`src/rtl/dm_cache_responder.sv`:
```
// Direct-mapped, write-back, write-allocate cache sitting between a CPU
// requester and a block-oriented main memory. Lookups are combinational in
// IDLE; misses optionally write back the victim line, then fetch the block.
module dm_cache_responder #(
  parameter int unsigned ADDR_W         = 8,
  parameter int unsigned DATA_W         = 32,
  parameter int unsigned NUM_LINES      = 4,
  parameter int unsigned WORDS_PER_LINE = 4
) (
  input  logic                             clock,
  input  logic                             reset,
  input  logic                             read,
  input  logic                             write,
  input  logic [ADDR_W-1:0]                Address,
  input  logic [DATA_W-1:0]                Write_Data,
  output logic [DATA_W-1:0]                rData,
  output logic                             hit,
  output logic                             mem_read,
  output logic                             mem_write,
  output logic [ADDR_W-1:0]                mem_addr,
  output logic [DATA_W*WORDS_PER_LINE-1:0] mem_wdata,
  input  logic [DATA_W*WORDS_PER_LINE-1:0] mem_rdata,
  input  logic                             mem_ready,
  output logic [7:0]                       hit_cnt,
  output logic [7:0]                       miss_cnt
);

  localparam int unsigned IdxW  = $clog2(NUM_LINES);
  localparam int unsigned TagW  = ADDR_W - 4 - IdxW;
  localparam int unsigned LineW = DATA_W * WORDS_PER_LINE;

  typedef enum logic [1:0] {StIdle, StWb, StAlloc} state_e;

  state_e                  state_q, state_d;
  logic [LineW-1:0]        line_q [NUM_LINES];
  logic [LineW-1:0]        line_d [NUM_LINES];
  logic [TagW-1:0]         tag_q  [NUM_LINES];
  logic [TagW-1:0]         tag_d  [NUM_LINES];
  logic [NUM_LINES-1:0]    valid_q, valid_d;
  logic [NUM_LINES-1:0]    dirty_q, dirty_d;
  logic [7:0]              hit_cnt_q, hit_cnt_d;
  logic [7:0]              miss_cnt_q, miss_cnt_d;
  // Set when the current request has missed, so its retry hit is not counted.
  logic                    retry_q, retry_d;
  logic                    mem_read_q, mem_read_d;
  logic                    mem_write_q, mem_write_d;
  logic [ADDR_W-1:0]       mem_addr_q, mem_addr_d;
  logic [LineW-1:0]        mem_wdata_q, mem_wdata_d;

  logic [IdxW-1:0]         idx;
  logic [TagW-1:0]         req_tag;
  logic [1:0]              wsel;
  int unsigned             word_off;
  logic                    req;
  logic                    match;
  logic                    unused_addr;

  assign idx         = Address[4 +: IdxW];
  assign req_tag     = Address[ADDR_W-1 -: TagW];
  assign wsel        = Address[3:2];
  assign word_off    = 32'(wsel) * DATA_W;
  assign req         = read | write;
  assign match       = valid_q[idx] && (tag_q[idx] == req_tag);
  assign unused_addr = ^Address[1:0];

  // State register.
  always_ff @(posedge clock or negedge reset) begin
    if (!reset) begin
      state_q <= StIdle;
    end else begin
      state_q <= state_d;
    end
  end

  // Next-state: miss goes to writeback if the victim is dirty, else to fetch.
  always_comb begin
    state_d = state_q;
    case (state_q)
      StIdle: begin
        if (req && !match) begin
          state_d = dirty_q[idx] ? StWb : StAlloc;
        end
      end
      StWb: begin
        if (mem_ready) state_d = StAlloc;
      end
      StAlloc: begin
        if (mem_ready) state_d = StIdle;
      end
      default: state_d = StIdle;
    endcase
  end

  // Outputs: combinational hit/rData, registered memory-side request from next state.
  always_comb begin
    hit         = (state_q == StIdle) && req && match;
    rData       = '0;
    if (hit && read && !write) begin
      rData = line_q[idx][word_off +: DATA_W];
    end
    mem_read_d  = (state_d == StAlloc);
    mem_write_d = (state_d == StWb);
    mem_addr_d  = '0;
    mem_wdata_d = '0;
    case (state_d)
      StWb: begin
        mem_addr_d  = {tag_q[idx], idx, 4'b0000};
        mem_wdata_d = line_q[idx];
      end
      StAlloc: begin
        mem_addr_d  = {Address[ADDR_W-1:4], 4'b0000};
      end
      default: begin
        mem_addr_d  = '0;
        mem_wdata_d = '0;
      end
    endcase
  end

  // Datapath next-state: array updates, line status and counters.
  always_comb begin
    line_d     = line_q;
    tag_d      = tag_q;
    valid_d    = valid_q;
    dirty_d    = dirty_q;
    hit_cnt_d  = hit_cnt_q;
    miss_cnt_d = miss_cnt_q;
    retry_d    = retry_q;

    if (hit) begin
      retry_d = 1'b0;
      if (!retry_q && (hit_cnt_q != 8'hFF)) begin
        hit_cnt_d = hit_cnt_q + 8'd1;
      end
      if (write) begin
        line_d[idx][word_off +: DATA_W] = Write_Data;
        dirty_d[idx]                    = 1'b1;
      end
    end

    if ((state_q == StIdle) && req && !match) begin
      retry_d = 1'b1;
      if (miss_cnt_q != 8'hFF) begin
        miss_cnt_d = miss_cnt_q + 8'd1;
      end
    end

    if ((state_q == StWb) && mem_ready) begin
      dirty_d[idx] = 1'b0;
    end

    if ((state_q == StAlloc) && mem_ready) begin
      line_d[idx]  = mem_rdata;
      tag_d[idx]   = req_tag;
      valid_d[idx] = 1'b1;
      dirty_d[idx] = 1'b0;
    end
  end

  // Control and status flops with asynchronous clear.
  always_ff @(posedge clock or negedge reset) begin
    if (!reset) begin
      valid_q     <= '0;
      dirty_q     <= '0;
      hit_cnt_q   <= '0;
      miss_cnt_q  <= '0;
      retry_q     <= 1'b0;
      mem_read_q  <= 1'b0;
      mem_write_q <= 1'b0;
      mem_addr_q  <= '0;
      mem_wdata_q <= '0;
    end else begin
      valid_q     <= valid_d;
      dirty_q     <= dirty_d;
      hit_cnt_q   <= hit_cnt_d;
      miss_cnt_q  <= miss_cnt_d;
      retry_q     <= retry_d;
      mem_read_q  <= mem_read_d;
      mem_write_q <= mem_write_d;
      mem_addr_q  <= mem_addr_d;
      mem_wdata_q <= mem_wdata_d;
    end
  end

  // Data and tag storage; contents are qualified by valid, so no reset needed.
  always_ff @(posedge clock) begin
    line_q <= line_d;
    tag_q  <= tag_d;
  end

  assign mem_read  = mem_read_q;
  assign mem_write = mem_write_q;
  assign mem_addr  = mem_addr_q;
  assign mem_wdata = mem_wdata_q;
  assign hit_cnt   = hit_cnt_q;
  assign miss_cnt  = miss_cnt_q;

endmodule

```
`config.mk`:
```
export PLATFORM = ihp-sg13g2
export DESIGN_NAME = dm_cache_responder
export DESIGN_NICKNAME = d
export VERILOG_FILES = /design/src/rtl/dm_cache_responder.sv
export SDC_FILE = /design/constraint.sdc
export NUM_CORES = 2
export LEC_CHECK = 0
export ABC_CLOCK_PERIOD_IN_PS = 2500
export BUFFER_PORTS_ARGS = -buffer_cell sg13g2_buf_2
export CORE_ASPECT_RATIO = 0.8
export CORE_MARGIN = 18
export CORE_UTILIZATION = 61
export CTS_BUF_LIST = sg13g2_buf_4 sg13g2_buf_8 sg13g2_buf_16
export CTS_CLUSTER_DIAMETER = 150
export DETAILED_ROUTE_END_ITERATION = 10
export HOLD_SLACK_MARGIN = 0.02
export PLACE_DENSITY_LB_ADDON = 0.1
export SYNTH_ARGS = -nofsm -noshare
export SYNTH_HDL_FRONTEND = slang
export SYNTH_SLANG_ARGS = --single-unit
```
`constraint.sdc`:
```
create_clock -name clock -period 2.5 [get_ports clock]
set_input_delay 0.25 -clock clock [delete_from_list [all_inputs] [get_ports clock]]
set_output_delay 0.25 -clock clock [all_outputs]
set_load 0.02 [all_outputs]
```
==> impl_summary.md <==
Power
The power density over the cells is ~550 mW/mm2. The peak ir drop on the vdd network is about 17 mV. The static leakage is about 2.4 uW. The sum of internal, switching and leakage power is 42620 uW.

Timing
Clock skew on the completed layout was measured at around 9.1 ps. The portion of the clock cycle consumed by the worst path in the final layout is between 90% and 100%. The pin slew with the least headroom to its limit is slightly above 700 ps. Derived from the worst setup path, the maximum achievable clock frequency is 431.8 MHz. The max-fanout violation count was 1. The max-slew violation count is 0. The number of hold violations in the final report is 0. The worst setup margin is 183.9 ps. Headroom to the max-slew limit came out at between 70% and 80%.

For the finished layout, the period the worst path requires is 2316 ps. Setup violations remaining at the end of the flow were counted as 0.

Yosys
The synthesized design spends more area on one cell type than any other, namely sg13g2_dfrbpq_1. The most used flip-flop cell after synthesis is sg13g2_dfrbpq_1. For this run, the number of Yosys warnings is 1.

Synthesis produced between 2k and 2.5k cells. The mean post-synth cell area is roughly 26 um2. The sequential element share of the synthesized area is 51.36%. The area fraction of the dominant cell type after synthesis is 51.36%. The count of cell types in the netlist is 37.

In this run, synthesis produced a sequential element count of 679. Ranked by total cell area, the synthesized netlist is headed by sg13g2_dfrbpq_1 (51%), sg13g2_mux2_1 (29%), sg13g2_mux4_1 (9.5%), sg13g2_and2_1 (1.9%), sg13g2_buf_1 (1.7%). After synthesis the cells add up to between 0.06 and 0.07 mm2.

Worst hold path
The startpoint identified for the worst hold timing path is mem_rdata[73]. The number of stages on the worst hold path is 2. The end point of the worst hold path is line_q[73]. The path class of the lowest-slack min-delay path is in -> reg.

Floorplanning
For this design the top-level I/O count stands at between 300 and 400. The initial utilization of the core area, before any placement, comes to about 62%. Measured along the y axis, the die boundary spans ~330 um. The die covers roughly 0.13 mm2. The flow inserted 0 tap cells.

The area of the core region is between 0.1 and 0.15 mm2. In this run the horizontal extent of the chip is around 400 um. The row count is 76.

Cells and area
After the last flow step, the layout net total stands at 3731. The count of inserted antenna diode cells is 0. The post-synthesis to final-layout area growth is 18.97%. Cells with a size suffix above 1 make up between 10% and 20% of the layout. Cells fill around 74% of the core in the end. The number of fillers in the final layout is just over 4k.

Placed design
The final weighted congestion of routability-driven global placement is 0.4842. The sum of net half-perimeters after detailed placement is approximately 110000 um. The number of port buffers is between 300 and 400.

Timing analysis after detailed placement gives a worst setup slack of 104.7 ps.

Global routing
The number of antenna violations at the first check in global routing came to 1. Global routing consumed, over all layers together, approximately 14% of the routing resources. The maximum number of pins on one net before global-route repair is 17. Global routing finished with a remaining overflow of 0. The first global-routing pass estimated ~210000 um of wire.

The number of global-route vias before repair is ~25k.

Worst setup path
The depth of the worst register-to-register path is 9. The worst register-to-register path begins at tag_q[0]. The critical path's slowest cell is sg13g2_mux4_1. The library cell appearing most often on the critical path is sg13g2_buf_2. The nature of the critical path endpoint is a primary output. The delay contributed by the slowest stage of the critical path is approximately 280 ps. The largest driver fanout on the critical path is 8.

The nature of the critical path startpoint is a register. Traced cell by cell, the critical path runs through mux4_1, xnor2_1, nand3b_1, buf_4, inv_8, nand3b_1, buf_4, buf_2, buf_2, nor2b_2, buf_2. The critical path start-end classification is reg -> out.

The endpoint identified for the worst register-to-register timing path is line_q[426]. Across all register-to-register paths, the minimum setup slack is between 300 and 400 ps. The data arrival at the endpoint of the critical path is between 2000 and 2500 ps. The worst endpoint required time is 2250 ps.

Routing
The DRC violation count after routing is 0. In this run the remaining antenna-violating nets after routing total 0. The final layout contains routed wiring with a total length of about 140000 um. After detailed routing, the average wire length per cell comes to roughly 40 um.

After the first detailed-routing iteration, the DRC count stood at 1289. The first-pass iteration count of the detailed router is 5. The routed layout has approximately 23k vias.

Using the TritonRoute via totals, the vias-per-cell ratio works out to roughly 6.4.

CTS
The tree is rooted in a sg13g2_buf_16. The TritonCTS clock tree is built. The source-to-sink clock delay at the later pin of the worst-skew pair is 350 ps. The hold-fix buffer count after cts is 0. The number of buffers added by the clock tree synthesis step is approximately 100. The clock passes through at most 3 buffers. The clock transition at the register clock pins on the worst setup and hold paths after CTS is approximately 20 ps. The number of H-tree levels is 4.

For this design, the sink count on the clock tree is between 600 and 700.

Run status
The checks that failed: fanout limit. The run finished, with violations left.

Job
Across the run, the number of max-cap violations was 0.
[stage by stage]
step                hold WS (ps)  cell area (um2)  cells  TNS [ps]
finish                     117.2            77060   3568         0
global route               50.06            77060   3568    -23.17
detailed placement         280.2            71880   3451         0
CTS                        42.90            77040   3567         0
global placement           276.5            71880   3451         0
floorplan                  260.9            68560   2970         0
[per-layer routing]
| metal | global-route usage [%] | up-vias | wire (um) |
|---|---|---|---|
| Metal4 | 0.1762 | 6 | 3503 |
| Metal1 | - | 11327 | - |
| Metal5 | 0 | - | 39 |
| Metal3 | 21.65 | 398 | 61700 |
| Metal2 | 34.22 | 11138 | 76180 |
[cells in the final DEF (no fill, tap or decap), types with 4 or more instances in the layout]
cell             synthesis  final
sg13g2_nand2b_1         11     11
sg13g2_nand2_1          19     19
sg13g2_buf_1           149    265
sg13g2_dfrbpq_1        679    679
sg13g2_buf_8            43     19
sg13g2_inv_1            10     11
sg13g2_buf_16           13    114
sg13g2_tiehi             1    520
sg13g2_nor4_2           13     13
sg13g2_nor2b_2          30     30
sg13g2_nand3_1           4      4
sg13g2_and2_1          133    133
sg13g2_mux4_1          162    162
sg13g2_mux2_1         1037   1037
sg13g2_buf_2            30    440
sg13g2_nor2b_1           5      5
sg13g2_a21oi_1           8      8
sg13g2_nor2_1           12     11
sg13g2_xnor2_1          13     13
sg13g2_or2_1             6      6
sg13g2_tielo             1      4
sg13g2_buf_4            28     22
sg13g2_nor3_1            5      5
sg13g2_xor2_1            6      6
sg13g2_o21ai_1           8      8
[report_power, final]
group          internal [uW]  switching, uW
Sequential             21200           1620
Clock                   6560           3300
Combinational           6130           3790
[worst max-delay path: cells and delay by family (launching register included)]
family,cells,cell delay (ps)
multiplexers,1,280
XOR/XNOR,1,180
AND/OR/NAND/NOR,3,330
buffers and inverters,6,700
flip-flops,1,220
[sequential cells by signal, summed over array words and instances, names as in the netlist, 4 cells and up]
register	count
dirty_q	4
hit_cnt	8
line_q	512
mem_addr	4
mem_wdata	128
miss_cnt	8
tag_q	8
valid_q	4
[repair_timing]
action | 4_1_cts | 5_1_grt
pin swaps | 1 | 1
setup buffers | 2 | 1
cloned | 0 | 0
endpoints found under the setup margin | 9 | 18
gates resized for setup | 0 | 2
[synthesized netlist by cell type, types with 13 or more instances]
master and count:
sg13g2_buf_8 43, sg13g2_buf_1 149, sg13g2_buf_16 13, sg13g2_buf_4 28, sg13g2_nand2_1 19, sg13g2_mux2_1 1037
sg13g2_xnor2_1 13, sg13g2_nor2b_2 30, sg13g2_nor4_2 13, sg13g2_and2_1 133, sg13g2_buf_2 30, sg13g2_mux4_1 162
sg13g2_dfrbpq_1 679
[layout make-up]
type / count / area (um2) / area share (%)
Clock buffer: 113 / 5126 / 6.652
Clock inverter: 1 / 5.443 / 0.007064
Multi-Input combinational cell: 1491 / 28050 / 36.40
Sequential cell: 679 / 33260 / 43.17
Tie cell: 524 / 3803 / 4.935
Timing Repair Buffer: 747 / 6728 / 8.731
Inverter: 13 / 87.09 / 0.1130
[how the worst max path moves through the flow]
stage / end / start / slack [ps] / cells past startpoint
final: rData[16] / tag_q[3] / 180 / 11
after global routing: rData[16] / tag_q[7] / -20 / 11
after CTS: rData[10] / state_q[0] / 10 / 11
after detailed placement: line_q[427] / Address[5] / 100 / 10
after global placement: line_q[425] / Address[5] / 140 / 10
after floorplan: rData[10] / Address[5] / 770 / 12
[kinds of logic after synthesis]
family	Yosys count	synth area share (%)
mux	1200	38.61
flops	679	51.36
buf+inv	276	5.328
simple gates	251	3.936
compound gates	21	0.3221
xor+xnor	19	0.4258
other cells	2	0.02241
Power figures use the tool's default switching activity.
